This design was run with a modified .lib file in place of the original IHP SG13G2 PDK's. Gate delays, capacitances and power were changed (see the excerpt below), so these are not the results of the original IHP SG13G2. The PDK's .lef, .gds and wire RC files are unchanged.

### config.mk
export PLATFORM = ihp-sg13g2
export DESIGN_NAME = esdi_field_framer
export DESIGN_NICKNAME = d
export VERILOG_FILES = /design/src/rtl/esdi_field_framer.sv
export SDC_FILE = /design/constraint.sdc
export NUM_CORES = 1
export LEC_CHECK = 0
export BUFFER_PORTS_ARGS = -buffer_cell sg13g2_buf_2
export CORE_MARGIN = 20
export CORE_UTILIZATION = 45
export CTS_CLUSTER_SIZE = 4
export DETAILED_ROUTE_END_ITERATION = 7
export GPL_TIMING_DRIVEN = 0
export HOLD_SLACK_MARGIN = 0.02
export LIB_FILES = /design/modified/sg13g2_stdcell_typ_1p20V_25C.lib
export PLACE_DENSITY = 0.66
export SLEW_MARGIN = 40
export SYNTH_ARGS = -nofsm -noshare
export SYNTH_HDL_FRONTEND = slang
export SYNTH_SLANG_ARGS = --single-unit
### constraint.sdc
create_clock -name parallel_aclk -period 1.13 [get_ports parallel_aclk]
set_input_delay 0.226 -clock parallel_aclk [delete_from_list [all_inputs] [get_ports parallel_aclk]]
set_output_delay 0.226 -clock parallel_aclk [all_outputs]
set_load 0.01 [all_outputs]
### src/rtl/esdi_field_framer.sv
// ESDI field framer: hunts for the sync mark, then frames one header or data field per burst.
// Headers are checked with CRC-16/CCITT. Data bytes go out through a single register stage, and the ECC bytes are captured.
module esdi_field_framer #(
    parameter logic [7:0] SYNC_BYTE    = 8'h01,
    parameter int         SECTOR_BYTES = 512,
    parameter int         ECC_BYTES    = 4
) (
    input  logic        parallel_aclk,
    input  logic        parallel_aresetn,
    input  logic        field_is_header,
    input  logic        s_tvalid,
    output logic        s_tready,
    input  logic [7:0]  s_tdata,
    input  logic        s_tlast,
    output logic        m_tvalid,
    input  logic        m_tready,
    output logic [7:0]  m_tdata,
    output logic        m_tlast,
    output logic        hdr_valid,
    output logic [31:0] hdr_data,
    output logic        hdr_crc_ok,
    output logic [63:0] ecc_data,
    output logic        done_valid,
    output logic [3:0]  done_status
);

    localparam int CW = $clog2(SECTOR_BYTES + 1);

    typedef enum logic [2:0] {
        S_HUNT, S_HDR, S_HCRC, S_DATA, S_ECC, S_TAIL, S_DRAIN
    } state_t;

    state_t        state_q, state_d;
    logic [CW-1:0] cnt_q, cnt_d;
    logic [15:0]   crc_q, crc_d;
    logic [7:0]    crc_hi_q, crc_hi_d;
    logic [31:0]   hdr_q, hdr_d;
    logic [63:0]   ecc_q, ecc_d;
    logic          m_valid_q, m_valid_d;
    logic [7:0]    m_data_q, m_data_d;
    logic          m_last_q, m_last_d;
    logic          hdr_valid_q, hdr_valid_d;
    logic          crc_ok_q, crc_ok_d;
    logic          done_valid_q, done_valid_d;
    logic [3:0]    done_status_q, done_status_d;
    logic          err_long_q, err_long_d;
    logic          err_short_q, err_short_d;
    logic          err_nosync_q, err_nosync_d;
    logic          is_hdr_q, is_hdr_d;

    logic          accept;
    logic          complete;
    logic          short_n;
    logic          nosync_n;

    function automatic logic [15:0] crc16_upd(input logic [15:0] c, input logic [7:0] b);
        logic [15:0] r;
        r = c ^ {b, 8'h00};
        for (int i = 0; i < 8; i++) begin
            r = r[15] ? ((r << 1) ^ 16'h1021) : (r << 1);
        end
        return r;
    endfunction

    assign s_tready = (state_q == S_DATA) ? (!m_valid_q || m_tready) : 1'b1;
    assign accept   = s_tvalid && s_tready;

    always_comb begin
        state_d       = state_q;
        cnt_d         = cnt_q;
        crc_d         = crc_q;
        crc_hi_d      = crc_hi_q;
        hdr_d         = hdr_q;
        ecc_d         = ecc_q;
        m_valid_d     = m_valid_q;
        m_data_d      = m_data_q;
        m_last_d      = m_last_q;
        hdr_valid_d   = 1'b0;
        crc_ok_d      = crc_ok_q;
        done_valid_d  = 1'b0;
        done_status_d = done_status_q;
        err_long_d    = err_long_q;
        err_short_d   = err_short_q;
        err_nosync_d  = err_nosync_q;
        is_hdr_d      = is_hdr_q;
        complete      = 1'b0;
        short_n       = 1'b0;
        nosync_n      = 1'b0;

        if (m_valid_q && m_tready) begin
            m_valid_d = 1'b0;
        end

        if (accept) begin
            case (state_q)
                S_HUNT: begin
                    if (s_tdata == 8'h00) begin
                        state_d = S_HUNT;
                    end else if (s_tdata == SYNC_BYTE) begin
                        state_d  = field_is_header ? S_HDR : S_DATA;
                        cnt_d    = '0;
                        crc_d    = 16'hFFFF;
                        ecc_d    = '0;
                        is_hdr_d = field_is_header;
                    end else begin
                        state_d      = S_DRAIN;
                        err_nosync_d = 1'b1;
                    end
                end
                S_HDR: begin
                    hdr_d = {hdr_q[23:0], s_tdata};
                    crc_d = crc16_upd(crc_q, s_tdata);
                    if (cnt_q == CW'(3)) begin
                        state_d = S_HCRC;
                        cnt_d   = '0;
                    end else begin
                        cnt_d = cnt_q + 1'b1;
                    end
                end
                S_HCRC: begin
                    if (cnt_q == '0) begin
                        crc_hi_d = s_tdata;
                        cnt_d    = cnt_q + 1'b1;
                    end else begin
                        hdr_valid_d = 1'b1;
                        crc_ok_d    = (crc_q == {crc_hi_q, s_tdata});
                        state_d     = S_TAIL;
                        complete    = 1'b1;
                    end
                end
                S_DATA: begin
                    m_valid_d = 1'b1;
                    m_data_d  = s_tdata;
                    m_last_d  = (cnt_q == CW'(SECTOR_BYTES - 1)) || s_tlast;
                    if (cnt_q == CW'(SECTOR_BYTES - 1)) begin
                        state_d = S_ECC;
                        cnt_d   = '0;
                    end else begin
                        cnt_d = cnt_q + 1'b1;
                    end
                end
                S_ECC: begin
                    ecc_d = ecc_q | ({s_tdata, 56'h0} >> (8 * cnt_q[2:0]));
                    if (cnt_q == CW'(ECC_BYTES - 1)) begin
                        state_d  = S_TAIL;
                        complete = 1'b1;
                    end else begin
                        cnt_d = cnt_q + 1'b1;
                    end
                end
                S_TAIL: begin
                    complete = 1'b1;
                    if (!s_tlast) begin
                        err_long_d = 1'b1;
                    end
                end
                S_DRAIN: begin
                    complete = 1'b1;
                end
                default: begin
                    state_d = S_HUNT;
                end
            endcase

            // End of burst closes the packet no matter where the field stands
            if (s_tlast) begin
                short_n       = err_short_d | !complete;
                nosync_n      = err_nosync_d | ((state_q == S_HUNT) && (s_tdata != SYNC_BYTE));
                done_valid_d  = 1'b1;
                done_status_d = {err_long_d, short_n, nosync_n, is_hdr_d};
                state_d       = S_HUNT;
                cnt_d         = '0;
                err_long_d    = 1'b0;
                err_short_d   = 1'b0;
                err_nosync_d  = 1'b0;
                is_hdr_d      = 1'b0;
            end
        end
    end

    always_ff @(posedge parallel_aclk) begin
        if (!parallel_aresetn) begin
            state_q       <= S_HUNT;
            cnt_q         <= '0;
            crc_q         <= 16'hFFFF;
            crc_hi_q      <= '0;
            hdr_q         <= '0;
            ecc_q         <= '0;
            m_valid_q     <= 1'b0;
            m_data_q      <= '0;
            m_last_q      <= 1'b0;
            hdr_valid_q   <= 1'b0;
            crc_ok_q      <= 1'b0;
            done_valid_q  <= 1'b0;
            done_status_q <= '0;
            err_long_q    <= 1'b0;
            err_short_q   <= 1'b0;
            err_nosync_q  <= 1'b0;
            is_hdr_q      <= 1'b0;
        end else begin
            state_q       <= state_d;
            cnt_q         <= cnt_d;
            crc_q         <= crc_d;
            crc_hi_q      <= crc_hi_d;
            hdr_q         <= hdr_d;
            ecc_q         <= ecc_d;
            m_valid_q     <= m_valid_d;
            m_data_q      <= m_data_d;
            m_last_q      <= m_last_d;
            hdr_valid_q   <= hdr_valid_d;
            crc_ok_q      <= crc_ok_d;
            done_valid_q  <= done_valid_d;
            done_status_q <= done_status_d;
            err_long_q    <= err_long_d;
            err_short_q   <= err_short_d;
            err_nosync_q  <= err_nosync_d;
            is_hdr_q      <= is_hdr_d;
        end
    end

    assign m_tvalid    = m_valid_q;
    assign m_tdata     = m_data_q;
    assign m_tlast     = m_last_q;
    assign hdr_valid   = hdr_valid_q;
    assign hdr_data    = hdr_q;
    assign hdr_crc_ok  = crc_ok_q;
    assign ecc_data    = ecc_q;
    assign done_valid  = done_valid_q;
    assign done_status = done_status_q;

endmodule
### ihp-sg13g2_excerpts/config.mk
# From ihp-sg13g2/config.mk (excerpt)
# The design's config.mk overrides what is set with ?=.
export DONT_USE_CELLS += \
sg13g2_lgcp_1 \
sg13g2_sighold \
sg13g2_slgcp_1 \
sg13g2_dfrbp_2
export IO_PLACER_V ?= Metal2
export IO_PLACER_H ?= Metal3
export MIN_ROUTING_LAYER    ?= Metal2
export MAX_ROUTING_LAYER    ?= Metal5
### ihp-sg13g2_excerpts/tech.lef
# From ihp-sg13g2/lef/sg13g2_tech.lef (excerpt)
LAYER Metal2
  TYPE ROUTING ;
  DIRECTION VERTICAL ;
  PITCH 0.48 ;
  WIDTH 0.20 ;
END Metal2
LAYER Metal3
  TYPE ROUTING ;
  DIRECTION HORIZONTAL ;
  PITCH 0.42 ;
  WIDTH 0.20 ;
END Metal3
LAYER Metal4
  TYPE ROUTING ;
  DIRECTION VERTICAL ;
  PITCH 0.48 ;
  WIDTH 0.20 ;
END Metal4
LAYER Metal5
  TYPE ROUTING ;
  DIRECTION HORIZONTAL ;
  PITCH 0.42 ;
  WIDTH 0.20 ;
END Metal5
# From ihp-sg13g2/lef/sg13g2_stdcell.lef (excerpt)
SITE CoreSite
  CLASS CORE ;
  SIZE 0.48 BY 3.78 ;
END CoreSite
### ihp-sg13g2_excerpts/setRC.tcl
# From ihp-sg13g2/setRC.tcl (excerpt)
# kohm/um and pF/um, for estimates until the routed wires are extracted.
set_layer_rc -layer Metal2 -resistance 2.53519E-03 -capacitance 1.69121E-04
set_layer_rc -layer Metal3 -resistance 1.54329E-03 -capacitance 1.82832E-04
set_layer_rc -layer Metal4 -resistance 6.31424E-04 -capacitance 1.66454E-04
set_layer_rc -layer Metal5 -resistance 6.84051E-04 -capacitance 8.57431E-05
set_wire_rc -signal -resistance 2.07259E-03 -capacitance 1.73072E-04
set_wire_rc -clock -resistance 2.48603E-03 -capacitance 1.44812E-04
### ihp-sg13g2_excerpts/modified/cells.lib
/* Modified .lib (not the original IHP SG13G2 values) */
/* An excerpt, not the whole library; the values are the modified ones that the flow read. It holds,
   for a selection of cell families, the type with the most instances after synthesis of run 1. It
   also covers part of the worst setup path after layout of run 1. Some of that path's arcs have
   their delay table, with only the index points near the path's slews and loads. Further tables are
   examples, with their first few index points only. Other cells, attributes and tables are omitted.
   */
/* /design/modified/sg13g2_stdcell_typ_1p20V_25C.lib (modified) */
library (sg13g2_stdcell_typ_1p20V_25C) {
  delay_model : table_lookup;
  capacitive_load_unit (1,pf);
  leakage_power_unit : "1pW";
  time_unit : "1ns";
  voltage_unit : "1V";
  nom_voltage : 1.2;
  power_lut_template (POWER_7x7ds1) {
    variable_1 : input_transition_time;
    variable_2 : total_output_net_capacitance;
  }
  lu_table_template (TIMING_DELAY_7x7ds1) {
    variable_1 : input_net_transition;
    variable_2 : total_output_net_capacitance;
  }
  power_lut_template (passive_POWER_7x1ds1) {
    variable_1 : input_transition_time;
  }
  cell (sg13g2_a21oi_1) {
    area : 9.072;
    cell_leakage_power : 96.1607;
    pin (Y) {
      direction : "output";
      function : "!((A1*A2)+B1)";
      max_capacitance : 0.3;
      timing () {
        related_pin : "A1";
        timing_sense : negative_unate;
        timing_type : combinational;
        cell_fall (TIMING_DELAY_7x7ds1) {
          index_1 ("0.0966, 0.174, 0.3294");
          index_2 ("0.001, 0.0234");
          values ( \
            "0.0480428, 0.123401", \
            "0.0608064, 0.149265", \
            "0.0784875, 0.190226" \
          );
        }
      }
      internal_power () {
        related_pin : "B1";
        rise_power (POWER_7x7ds1) {
          index_1 ("0.0186, 0.0966");
          index_2 ("0.001, 0.0234");
          values ( \
            "0.00178587, 0.00214219", \
            "0.00173854, 0.00194401" \
          );
        }
      }
    }
    pin (A1) {
      direction : "input";
      capacitance : 0.00449074;
    }
    pin (A2) {
      direction : "input";
      capacitance : 0.00454374;
    }
    pin (B1) {
      direction : "input";
      capacitance : 0.00428865;
    }
  }
  cell (sg13g2_and2_1) {
    area : 9.072;
    cell_leakage_power : 57.7962;
    pin (X) {
      direction : "output";
      function : "(A*B)";
      max_capacitance : 0.3;
      timing () {
        related_pin : "A";
        timing_sense : positive_unate;
        timing_type : combinational;
        cell_rise (TIMING_DELAY_7x7ds1) {
          index_1 ("0.0186, 0.0966, 0.174");
          index_2 ("0.001, 0.0234");
          values ( \
            "0.0828719, 0.168853", \
            "0.123109, 0.210306", \
            "0.149514, 0.237744" \
          );
        }
      }
    }
    pin (A) {
      direction : "input";
      capacitance : 0.00274596;
    }
    pin (B) {
      direction : "input";
      capacitance : 0.00273901;
    }
  }
  cell (sg13g2_buf_16) {
    area : 45.36;
    pin (X) {
      direction : "output";
      function : "A";
      max_capacitance : 4.8;
      timing () {
        related_pin : "A";
        timing_sense : positive_unate;
        timing_type : combinational;
        cell_fall (TIMING_DELAY_7x7ds1) {
          index_1 ("0.0186, 0.0966");
          index_2 ("0.001, 0.3744");
          values ( \
            "0.0675415, 0.138629", \
            "0.107168, 0.17964" \
          );
        }
      }
    }
    pin (A) {
      direction : "input";
      capacitance : 0.0172204;
    }
  }
  cell (sg13g2_buf_2) {
    area : 9.072;
    cell_leakage_power : 128.897;
    pin (X) {
      direction : "output";
      function : "A";
      max_capacitance : 0.6;
    }
    pin (A) {
      direction : "input";
      capacitance : 0.00264545;
    }
  }
  cell (sg13g2_dfrbpq_1) {
    area : 48.9888;
    cell_leakage_power : 260.363;
    pin (Q) {
      direction : "output";
      function : "IQ";
      max_capacitance : 0.3;
    }
    pin (CLK) {
      direction : "input";
      capacitance : 0.00362828;
      internal_power () {
        rise_power (passive_POWER_7x1ds1) {
          index_1 ("0.0186, 0.0966");
          values ( \
            "0.00850604, 0.00820859" \
          );
        }
      }
    }
    pin (D) {
      direction : "input";
      capacitance : 0.0018597;
    }
    pin (RESET_B) {
      direction : "input";
      capacitance : 0.00666352;
    }
    ff (IQ,IQN) {
      clear : "RESET_B'";
      clocked_on : "CLK";
      next_state : "D";
    }
  }
  cell (sg13g2_dfrbpq_2) {
    area : 50.8032;
    pin (Q) {
      direction : "output";
      function : "IQ";
      max_capacitance : 0.6;
      timing () {
        related_pin : "CLK";
        timing_sense : non_unate;
        timing_type : rising_edge;
        cell_fall (TIMING_DELAY_7x7ds1) {
          index_1 ("0.0186, 0.0966");
          index_2 ("0.001, 0.0468, 0.078");
          values ( \
            "0.111753, 0.153543, 0.177033", \
            "0.13693, 0.178672, 0.202187" \
          );
        }
      }
    }
    pin (CLK) {
      direction : "input";
      capacitance : 0.00364057;
    }
    pin (D) {
      direction : "input";
      capacitance : 0.0018645;
    }
    pin (RESET_B) {
      direction : "input";
      capacitance : 0.00672124;
    }
    ff (IQ,IQN) {
      clear : "RESET_B'";
      clocked_on : "CLK";
      next_state : "D";
    }
  }
  cell (sg13g2_inv_1) {
    area : 5.4432;
    cell_leakage_power : 32.1316;
    pin (Y) {
      direction : "output";
      function : "!(A)";
      max_capacitance : 0.3;
      timing () {
        related_pin : "A";
        timing_sense : negative_unate;
        timing_type : combinational;
        cell_rise (TIMING_DELAY_7x7ds1) {
          index_1 ("0.0186, 0.0966");
          index_2 ("0.001, 0.0234, 0.039");
          values ( \
            "0.0252946, 0.104423, 0.157609", \
            "0.0489951, 0.156676, 0.211981" \
          );
        }
      }
    }
    pin (A) {
      direction : "input";
      capacitance : 0.00421515;
    }
  }
  cell (sg13g2_mux2_1) {
    area : 18.144;
    cell_leakage_power : 152.73;
    pin (X) {
      direction : "output";
      function : "(!S*A0)+(S*A1)";
      max_capacitance : 0.3;
      timing () {
        related_pin : "A0";
        timing_sense : positive_unate;
        timing_type : combinational;
        cell_rise (TIMING_DELAY_7x7ds1) {
          index_1 ("0.0186, 0.0966");
          index_2 ("0.001, 0.0234, 0.039");
          values ( \
            "0.0521009, 0.0986729, 0.127947", \
            "0.0755211, 0.122313, 0.15165" \
          );
        }
      }
    }
    pin (A0) {
      direction : "input";
      capacitance : 0.00372594;
    }
    pin (A1) {
      direction : "input";
      capacitance : 0.00386538;
    }
    pin (S) {
      direction : "input";
      capacitance : 0.00676742;
    }
  }
  cell (sg13g2_nand2_1) {
    area : 7.2576;
    cell_leakage_power : 33.3107;
    pin (Y) {
      direction : "output";
      function : "!(A*B)";
      max_capacitance : 0.3;
      timing () {
        related_pin : "B";
        timing_sense : negative_unate;
        timing_type : combinational;
        cell_fall (TIMING_DELAY_7x7ds1) {
          index_1 ("0.174, 0.3294");
          index_2 ("0.001, 0.0234, 0.039");
          values ( \
            "0.0517798, 0.137451, 0.184801", \
            "0.0646332, 0.17331, 0.226586" \
          );
        }
      }
    }
    pin (A) {
      direction : "input";
      capacitance : 0.00346312;
    }
    pin (B) {
      direction : "input";
      capacitance : 0.00357374;
    }
  }
  cell (sg13g2_nor2_1) {
    area : 7.2576;
    cell_leakage_power : 52.2418;
    pin (Y) {
      direction : "output";
      function : "!(A+B)";
      max_capacitance : 0.3;
      timing () {
        related_pin : "A";
        timing_sense : negative_unate;
        timing_type : combinational;
        cell_rise (TIMING_DELAY_7x7ds1) {
          index_1 ("0.0186, 0.0966");
          index_2 ("0.001, 0.0234, 0.039");
          values ( \
            "0.0302025, 0.1245, 0.189141", \
            "0.0472396, 0.146909, 0.211767" \
          );
        }
      }
      internal_power () {
        related_pin : "B";
        rise_power (POWER_7x7ds1) {
          index_1 ("0.0186, 0.0966");
          index_2 ("0.001, 0.0234");
          values ( \
            "0.00169615, 0.0020134", \
            "0.00163281, 0.00182107" \
          );
        }
      }
    }
    pin (A) {
      direction : "input";
      capacitance : 0.0035576;
    }
    pin (B) {
      direction : "input";
      capacitance : 0.0034153;
    }
  }
  cell (sg13g2_o21ai_1) {
    area : 9.072;
    cell_leakage_power : 103.845;
    pin (Y) {
      direction : "output";
      function : "!((A1+A2)*B1)";
      max_capacitance : 0.3;
      timing () {
        related_pin : "A1";
        timing_sense : negative_unate;
        timing_type : combinational;
        cell_rise (TIMING_DELAY_7x7ds1) {
          index_1 ("0.0186, 0.0966");
          index_2 ("0.001, 0.0234, 0.039");
          values ( \
            "0.0634994, 0.212446, 0.314435", \
            "0.0905809, 0.24323, 0.345488" \
          );
        }
      }
    }
    pin (A1) {
      direction : "input";
      capacitance : 0.00343898;
    }
    pin (A2) {
      direction : "input";
      capacitance : 0.00340741;
    }
    pin (B1) {
      direction : "input";
      capacitance : 0.00327382;
    }
  }
  cell (sg13g2_or3_1) {
    area : 12.7008;
    cell_leakage_power : 80.4692;
    pin (X) {
      direction : "output";
      function : "(A+B+C)";
      max_capacitance : 0.3;
      timing () {
        related_pin : "A";
        timing_sense : positive_unate;
        timing_type : combinational;
        cell_rise (TIMING_DELAY_7x7ds1) {
          index_1 ("0.0186, 0.0966");
          index_2 ("0.001, 0.0234, 0.039");
          values ( \
            "0.0484173, 0.0991478, 0.13193", \
            "0.0790815, 0.130108, 0.16286" \
          );
        }
      }
    }
    pin (A) {
      direction : "input";
      capacitance : 0.00311308;
    }
    pin (B) {
      direction : "input";
      capacitance : 0.00303316;
    }
    pin (C) {
      direction : "input";
      capacitance : 0.0028837;
    }
  }
  cell (sg13g2_tiehi) {
    area : 7.2576;
    cell_leakage_power : 28.4524;
    pin (L_HI) {
      direction : "output";
      function : "1";
    }
  }
  cell (sg13g2_xnor2_1) {
    area : 14.5152;
    cell_leakage_power : 93.4882;
    pin (Y) {
      direction : "output";
      function : "!(A^B)";
      max_capacitance : 0.3;
      timing () {
        related_pin : "A";
        timing_sense : non_unate;
        timing_type : combinational;
        cell_rise (TIMING_DELAY_7x7ds1) {
          index_1 ("0.0186, 0.0966, 0.174");
          index_2 ("0.001, 0.0234");
          values ( \
            "0.0685391, 0.234883", \
            "0.103242, 0.275415", \
            "0.124799, 0.310422" \
          );
        }
      }
    }
    pin (A) {
      direction : "input";
      capacitance : 0.00674615;
    }
    pin (B) {
      direction : "input";
      capacitance : 0.00610597;
    }
  }
}
Results with the modified .lib:
* Cells and area after synthesis of run 1, for the excerpt's cell types
** Instances and area
- dfrbpq_1 :: count 153, area of all instances 7495.3 um^2
- nor2_1 :: count 116, area of all instances 841.9 um^2
- a21oi_1 :: count 111, area of all instances 1007.0 um^2
- o21ai_1 :: count 47, area of all instances 426.4 um^2
- nand2_1 :: count 43, area of all instances 312.1 um^2
- and2_1 :: count 34, area of all instances 308.4 um^2
- xnor2_1 :: count 30, area of all instances 435.5 um^2
- mux2_1 :: count 29, area of all instances 526.2 um^2
- buf_2 :: count 21, area of all instances 190.5 um^2
- inv_1 :: count 12, area of all instances 65.3 um^2
- or3_1 :: count 4, area of all instances 50.8 um^2
- tiehi :: count 1, area of all instances 7.3 um^2
- other types (21) :: count 136, area of all instances 1564.0 um^2
- total :: count 737, area of all instances 13230.6 um^2

* Cell delays on the worst setup path of the routed design of run 1
With extracted wires. A load is pins plus wire; the timer also models wire resistance, so a delay can differ from the table's value at that load.
** Launch
- Kind :: reg-to-reg
- Clock arrival at the launching flip-flop :: 0.4017 ns
** Arc by arc
- dfrbpq_2 :: pins CLK->Q, edge in and out rise->fall, input wire delay 0.0000 ns, slew at the input 0.0304 ns, fanout 3, load 0.0215 pF, arc delay 0.1341 ns, output arrival 0.5358 ns
- buf_8 :: pins A->X, edge in and out fall->fall, input wire delay 0.0003 ns, slew at the input 0.0306 ns, fanout 2, load 0.0216 pF, arc delay 0.0813 ns, output arrival 0.6174 ns
- buf_16 :: pins A->X, edge in and out fall->fall, input wire delay 0.0001 ns, slew at the input 0.0253 ns, fanout 7, load 0.0374 pF, arc delay 0.0778 ns, output arrival 0.6953 ns
- o21ai_1 :: pins A1->Y, edge in and out fall->rise, input wire delay 0.0004 ns, slew at the input 0.0245 ns, fanout 3, load 0.0157 pF, arc delay 0.1636 ns, output arrival 0.8594 ns
- nand2_1 :: pins B->Y, edge in and out rise->fall, input wire delay 0.0001 ns, slew at the input 0.1748 ns, fanout 1, load 0.0058 pF, arc delay 0.0700 ns, output arrival 0.9295 ns
- a221oi_1 :: pins C1->Y, edge in and out fall->rise, input wire delay 0.0000 ns, slew at the input 0.0425 ns, fanout 3, load 0.0137 pF, arc delay 0.1156 ns, output arrival 1.0451 ns
- a21oi_1 :: pins A1->Y, edge in and out rise->fall, input wire delay 0.0002 ns, slew at the input 0.1610 ns, fanout 2, load 0.0120 pF, arc delay 0.1009 ns, output arrival 1.1462 ns
- buf_4 :: pins A->X, edge in and out fall->fall, input wire delay 0.0002 ns, slew at the input 0.0747 ns, fanout 2, load 0.0138 pF, arc delay 0.1051 ns, output arrival 1.2516 ns
- buf_8 :: pins A->X, edge in and out fall->fall, input wire delay 0.0001 ns, slew at the input 0.0289 ns, fanout 8, load 0.0413 pF, arc delay 0.0878 ns, output arrival 1.3395 ns
- o21ai_1 :: pins A2->Y, edge in and out fall->rise, input wire delay 0.0002 ns, slew at the input 0.0322 ns, fanout 1, load 0.0097 pF, arc delay 0.1192 ns, output arrival 1.4590 ns
- a21oi_1 :: pins A1->Y, edge in and out rise->fall, input wire delay 0.0003 ns, slew at the input 0.1212 ns, fanout 1, load 0.0063 pF, arc delay 0.0709 ns, output arrival 1.5301 ns
** End of the path
- Data arrival time :: 1.5302 ns
- Data required time :: 1.4418 ns
- Path slack :: -0.0884 ns

Results with the modified .lib:
==> flow_metrics.env, run 1 <==
export IMPL_placed_area_um2=15700
export IMPL_synth_top_area_frac=0.567
export IMPL_core_area_um2=28400
export IMPL_synthXorXnorAreaFrac=0.0450
export IMPL_violations="fanout limit, setup timing"
export IMPL_synth_simple_gate_area_share=0.181
export IMPL_cts_buffer_depth=3
export IMPL_port_buffers=118
export IMPL_required_ns=1.44
export IMPL_design_area_um2=18600
export IMPL_syn_cell_area_um2=13200
export IMPL_worst_slew_pin_slew_ns=0.359
export IMPL_dpl_hpwl_um=22900
export IMPL_fin_util=0.656
export IMPL_fillers=1402
export IMPL_clockRootBuffer="buf_8"
export IMPL_gp_congestion=0.540
export IMPL_n_tap_cell=0
export IMPL_path_buf_inv=4
export IMPL_die_w_um=211
export IMPL_path_clk_slew_ns=0.03
export IMPL_routed_wl_metal3_um=14100
export IMPL_p_leak_nw=403
export IMPL_clock_skew_ns=0.00804
export IMPL_syn_area_per_cell_um2=18.0
export IMPL_rrSetupSlack_ns=-0.09
export IMPL_powerDensity_nw_per_um2=660
export IMPL_crit_type="reg -> reg"
export IMPL_drv_slew=0
export IMPL_tritoncts="done"
export IMPL_vdd_drop_max_uv=23100
export IMPL_postLayoutSetupSlackWorst_ns=-0.0884
export IMPL_worstSetupStartpointType="flop"
export IMPL_synth_largest_area_cell="dfrbpq_1"
export IMPL_core_rowCount=44
export IMPL_synth_distinct_cells=33
export IMPL_first_pass_iters=4
export IMPL_hold_class="in -> reg"
export IMPL_crit_path_end_kind="flop"
export IMPL_clock_latency_ns=0.40
export IMPL_htree_levels=5
export IMPL_fin_nets=1193
export IMPL_grt_first_pass_wirelength_um=47300
export IMPL_ys_flop_type="dfrbpq_1"
export IMPL_routedWlPerCell_um=27.0
export IMPL_drv_fanout=1
export IMPL_dieHeight_um=211
export IMPL_synth_compound_area_share=0.115
export IMPL_worstPathMaxFanout=8
export IMPL_numCtsBuffers=49
export IMPL_synth_comb_area_leader="simple AND/OR/NAND/NOR gates"
export IMPL_dieArea_um2=44700
export IMPL_antennaDiodeCount=0
export IMPL_initial_core_util=0.466
export IMPL_max_freq_mhz=821
export IMPL_drt_total_wl_um=31900
export IMPL_cp_top_family="compound AO/OA/AOI/OAI gates"
export IMPL_routed_wl_metal4_um=1320
export IMPL_slowest_stage="o21ai_1"
export IMPL_synth_mux_area_frac=0.0398
export IMPL_slowest_delay_ns=0.16
export IMPL_top_layer_used="Metal4"
export IMPL_antenna_found_initial=0
export IMPL_synth_area_leaders="dfrbpq_1 (57%), a21oi_1 (7.6%), nor2_1 (6.4%)"
export IMPL_ys_seq_area_frac=0.567
export IMPL_worst_ep_arrival_time_ns=1.53
export IMPL_hold_violations=0
export IMPL_synth_seq_cells=153
export IMPL_area_growth_pct=40.9
export IMPL_min_period_ns=1.22
export IMPL_first_global_vias=6580
export IMPL_metal2_length_um=16500
export IMPL_relSlewSlack=0.857
export IMPL_maxCapViolCount=0
export IMPL_first_iter_violations=327
export IMPL_num_io_pins=128
export IMPL_setup_viol=38
export IMPL_ys_warnings_count=1
export IMPL_drtAntennaViolNets=0
export IMPL_grt_overflow=0
export IMPL_cts_sinks=153
export IMPL_vias=6479
export IMPL_syn_inst=737
export IMPL_outcome="complete, but fails checks"
export IMPL_drc=0
export IMPL_drive_gt1_frac=0.238
export IMPL_min_period_over_period=1.08
export IMPL_rsz0062_at_grt="true"
export IMPL_hold_ws_ns=0.0906
export IMPL_grt_max_degree=17
export IMPL_track_usage=0.0937
export IMPL_viasPerCell=5.47
export IMPL_path_cells="buf_8 -> buf_16 -> o21ai_1 -> nand2_1 -> a221oi_1 -> a21oi_1 -> buf_4 -> buf_8 -> o21ai_1 -> a21oi_1"
## report_power, final
group          internal (mW)  switching, mW
sequential              5.63         0.0230
clock                   3.81           2.04
combinational          0.295          0.511
## metal layers
metal | vias up | global-route usage
Metal5 | - | 0
Metal4 | 0 | 0.00198
Metal3 | 202 | 0.150
Metal2 | 2946 | 0.233
Metal1 | 3331 | -
## kinds of logic after synthesis
group / after synthesis
buf+inv: 71
xor+xnor: 41
simple gates: 277
flops: 153
mux: 29
other cells: 1
compound gates: 165
## repair_timing
action / CTS / global route
pin swaps: 33 / 26
hold buffers: 8 / 0
setup buffers: 54 / 34
gates resized for setup: 85 / 26
setup endpoints to repair: 141 / 123
hold endpoints to repair: 8 / 0
## synth_stat cells (2+ instances only)
master	instances
buf_8	4
or3_1	4
a221oi_1	2
o21ai_1	47
nand3b_1	3
buf_4	13
nand2b_1	14
nor3_2	6
dfrbpq_1	153
nor2b_1	4
nor4_2	5
xnor2_1	30
nand2_1	43
xor2_1	11
nand4_1	7
mux2_1	29
a21o_1	4
inv_1	12
nand3_1	18
or2_1	2
nor2_1	116
nor3_1	14
buf_1	21
and2_1	34
a21oi_1	111
buf_2	21
nor4_1	3
## area by class of cell
cell class	instances	area [um^2]	area share
sequential	153	7510	0.403
multi-input combinational	512	5120	0.275
timing repair buffer	246	2550	0.137
clock buffer	56	1610	0.0861
tie	153	1110	0.0596
buffer	52	671	0.0360
inverter	12	76.2	0.00409
## placed cells by master, fill, tap and decap left out, types with 8 or more instances in the layout
| cell | n |
|---|---|
| nand3_1 | 18 |
| xor2_1 | 11 |
| buf_8 | 67 |
| nor2_1 | 111 |
| dfrbpq_1 | 147 |
| nand2b_1 | 13 |
| mux2_1 | 29 |
| and2_1 | 32 |
| buf_2 | 136 |
| tiehi | 153 |
| buf_4 | 22 |
| buf_16 | 18 |
| dlygate4sd3_1 | 8 |
| o21ai_1 | 47 |
| buf_1 | 103 |
| inv_1 | 10 |
| xnor2_1 | 30 |
| a21oi_1 | 108 |
| nor3_1 | 11 |
| nand2_1 | 40 |
| nor3_2 | 9 |
## per-stage QoR
stage	worst slack [ns]	TNS (ns)	total power, mW	cells
5_1_grt	-0.154	-5.13	12.7	1184
3_3_place_gp	-0.278	-18.01	6.28	1007
6_report	-0.0884	-1.23	12.3	1184
4_1_cts	-0.0916	-0.765	12.3	1163
2_1_floorplan	-0.0218	-0.371	6.13	889
3_5_place_dp	-0.622	-59.46	6.31	1049
## tightest hold or removal path: cells and delay by family
kind                   cells  cell delay [ns]
buffers and inverters      1             0.09
AO/OA/AOI/OAI              2             0.13
## state kept, by name, indices dropped and copies added (netlist names), 3 cells and up
name	cells
hdr_data	32
cnt_q	10
crc_hi_q	8
ecc_data	64
crc_q	16
m_tdata	8
state_q	3
done_status	4
## final timing paths
kind / start / endpoint / cells past startpoint
setup / recovery: state_q[0] / is_hdr_q / 10
setup reg to reg: state_q[0] / is_hdr_q / 10
hold / removal: s_tlast / m_tlast / 3
hold reg to reg: ecc_data[63] / ecc_data[63] / 2
No activity file was read; power rests on OpenSTA's default activity.
==> run 2: changes to the inputs <==
--- a/config.mk
+++ b/config.mk
@@ -5,6 +5,7 @@
 export SDC_FILE = /design/constraint.sdc
 export NUM_CORES = 1
 export LEC_CHECK = 0
+export ABC_AREA = 1
 export BUFFER_PORTS_ARGS = -buffer_cell sg13g2_buf_2
 export CORE_MARGIN = 20
 export CORE_UTILIZATION = 45
@@ -13,7 +14,7 @@
 export GPL_TIMING_DRIVEN = 0
 export HOLD_SLACK_MARGIN = 0.02
 export LIB_FILES = /design/modified/sg13g2_stdcell_typ_1p20V_25C.lib
-export PLACE_DENSITY = 0.66
+export PLACE_DENSITY = 0.65
 export SLEW_MARGIN = 40
 export SYNTH_ARGS = -nofsm -noshare
 export SYNTH_HDL_FRONTEND = slang
Results with the modified .lib:
==> run 2 against run 1 <==
Compared with the run above: critical endpoint is now ecc_data[62]; non-clock buffer count decreased by 27; the flow finishes with violations (fanout limit); via count is 11% higher; first-iteration DRC count rose by 10%; synthesized cell count rose by 24%; highest routed layer is now Metal5.
==> flow_metrics.env, run 2 <==
export IMPL_hold_class="in -> reg"
export IMPL_drc=0
export IMPL_powerDensity_nw_per_um2=676
export IMPL_clock_latency_ns=0.41
export IMPL_worst_ep_arrival_time_ns=1.42
export IMPL_syn_area_per_cell_um2=15.5
export IMPL_totalPowerFinal_mw=13.2
export IMPL_synthXorXnorAreaFrac=0.0215
export IMPL_worst_slew_pin_slew_ns=0.340
export IMPL_dpl_hpwl_um=25900
export IMPL_first_iter_violations=360
export IMPL_cts_buffer_depth=3
export IMPL_synth_seq_cells=153
export IMPL_die_w_um=217
export IMPL_clockRootBuffer="buf_8"
export IMPL_fin_nets=1345
export IMPL_synth_comb_area_leader="simple AND/OR/NAND/NOR gates"
export IMPL_core_rowCount=46
export IMPL_track_usage=0.0969
export IMPL_relSlewSlack=0.865
export IMPL_synth_most_common_cell="dfrbpq_1"
export IMPL_grt_max_degree=17
export IMPL_antenna_found_initial=0
export IMPL_ys_seq_area_frac=0.530
export IMPL_r2r_start="state_q[0]"
export IMPL_routed_wl_metal3_um=15000
export IMPL_first_pass_iters=5
export IMPL_metal2_length_um=18400
export IMPL_final_cell_mix="tiehi (153), dfrbpq_1 (150), buf_2 (149)"
export IMPL_first_global_vias=7504
export IMPL_antennaDiodeCount=0
export IMPL_grt_first_pass_wirelength_um=52800
export IMPL_viasPerCell=5.37
export IMPL_drt_total_wl_um=34600
export IMPL_crit_end="ecc_data[62]"
export IMPL_tritoncts="done"
export IMPL_n_tap_cell=0
export IMPL_htree_levels=5
export IMPL_maxCapViolCount=0
export IMPL_routed_wl_metal4_um=1200
export IMPL_synth_area_leaders="dfrbpq_1 (53%), a21oi_1 (9.2%), nand2_1 (5.7%)"
export IMPL_crit_path_start="state_q[0]"
export IMPL_rsz0062_at_grt="true"
export IMPL_drtAntennaViolNets=0
export IMPL_top_layer_used="Metal5"
export IMPL_syn_cell_area_um2=14200
export IMPL_pre_cts_ws_ns=-0.954
export IMPL_drv_slew=0
export IMPL_layout_commonest_cell="tiehi"
export IMPL_outcome="complete, but fails checks"
export IMPL_violations="fanout limit"
export IMPL_max_freq_mhz=908
export IMPL_drv_fanout=1
export IMPL_num_io_pins=128
export IMPL_vdd_drop_max_uv=9310
export IMPL_largest_register_ffs=64
export IMPL_r2r_cells=9
export IMPL_area_growth_pct=38.2
export IMPL_synth_compound_area_share=0.135
export IMPL_synth_mux_area_frac=0
export IMPL_dieHeight_um=217
export IMPL_syn_inst=914
export IMPL_cts_sinks=153
export IMPL_synth_common_cells="dfrbpq_1 (153), a21oi_1 (144), nand2_1 (112), inv_1 (90), nor2_1 (84)"
export IMPL_hold_violations=0
export IMPL_dieArea_um2=47200
export IMPL_port_buffers=119
export IMPL_ys_warnings_count=1
export IMPL_rrSetupSlack_ns=0.03
export IMPL_crit_path_end_kind="flop"
export IMPL_routedWlPerCell_um=25.9
export IMPL_vias=7176
export IMPL_rr_endpoint="ecc_data[62]"
export IMPL_min_period_over_period=0.974
export IMPL_p_leak_nw=448
export IMPL_ys_flop_type="dfrbpq_1"
export IMPL_worstSetupStartpointType="flop"
export IMPL_min_period_ns=1.10
export IMPL_synth_distinct_cells=28
export IMPL_fillers=1624
export IMPL_required_ns=1.45
export IMPL_synth_simple_gate_area_share=0.220
export IMPL_grt_overflow=0
export IMPL_synth_largest_area_cell="dfrbpq_1"
export IMPL_hp_start="s_tlast"
export IMPL_numCtsBuffers=49
export IMPL_postLayoutSetupSlackWorst_ns=0.0290
export IMPL_fin_util=0.635
export IMPL_worstPathMaxFanout=8
export IMPL_initial_core_util=0.460
export IMPL_synth_top_area_frac=0.530
export IMPL_setup_viol=0
export IMPL_crit_type="reg -> reg"
export IMPL_drive_gt1_frac=0.242
export IMPL_clock_skew_ns=0.00797
export IMPL_core_area_um2=30800
export IMPL_path_clk_slew_ns=0.03
export IMPL_gp_congestion=0.522
-- run 2: cell types whose count changed in the layout (fill, tap and decap cells not counted), moves of 14 or more --
cell	delta
inv_1	+73
nand2_1	+65
nor2b_1	+47
nor2_1	-35
a21oi_1	+34
and2_1	-32
buf_1	-32
mux2_1	-29
nand3_1	+27
xnor2_1	-22
nor2b_2	+21
buf_8	-15
nor3_1	+14
-- run 2: through the flow --
stage | cell area [um^2] | TNS (ns) | hold slack [ns] | std cells
5_1_grt | 19600 | -0.855 | 0.0306 | 1336
3_5_place_dp | 16800 | -84.60 | 0.185 | 1241
6_report | 19600 | 0 | 0.0397 | 1336
3_3_place_gp | 16400 | -38.63 | 0.184 | 1185
2_1_floorplan | 15300 | -0.234 | 0.179 | 1066
4_1_cts | 19300 | -0.944 | 0.0249 | 1332
-- run 2: cell type report --
| type | count | area (um^2) | area share |
|---|---|---|---|
| Timing Repair Buffer | 221 | 2440 | 0.125 |
| Buffer | 50 | 813 | 0.0415 |
| Tie cell | 153 | 1110 | 0.0568 |
| Inverter | 95 | 564 | 0.0288 |
| Sequential cell | 153 | 7500 | 0.383 |
| Clock buffer | 56 | 1610 | 0.0821 |
| Multi-Input combinational cell | 608 | 5530 | 0.283 |
-- run 2: worst min-delay path by stage --
| stage | to | depth (start not counted) |
|---|---|---|
| after global routing | cnt_q[9] | 4 |
| after global placement | ecc_data[13] | 2 |
| after floorplan | err_long_q | 2 |
| after CTS | cnt_q[9] | 4 |
| final | cnt_q[9] | 4 |
| after detailed placement | ecc_data[14] | 2 |
-- run 2: routing by layer --
| layer | GRT usage | up-vias |
|---|---|---|
| Metal5 | 0 | - |
| Metal4 | 0 | 6 |
| Metal3 | 0.152 | 159 |
| Metal2 | 0.246 | 3242 |
| Metal1 | - | 3769 |
-- run 2: critical path, cell delays in order (launching register included) --
cell      delay (ns)
dfrbpq_2        0.15
nor2_2          0.08
buf_2           0.11
nand2_2         0.04
buf_2           0.11
a21oi_2         0.11
buf_8           0.16
buf_16          0.10
buf_16          0.07
nor2b_1         0.07
-- run 2: what timing repair did --
action	in CTS	in global routing
resized for setup	103	56
setup buffers	33	8
pin swaps	12	11
endpoints found under the setup margin	148	132
hold endpoints to repair	7	1
hold buffers	7	1
-- run 2: cell families (layout without fill, tap and decap cells) --
group                  Yosys count  count (layout)
AO/OA/AOI/OAI                  210             210
XOR/XNOR                        21              21
buffers and inverters          152             422
flip-flops                     153             153
other                            1             153
AND/OR/NAND/NOR                377             377
-- run 2: power by group --
part	switching, mW	total (mW)	internal (mW)
Clock	2.10	5.91	3.81
Sequential	0.0840	5.81	5.73
Combinational	0.878	1.50	0.623
Total	3.07	13.2	10.2
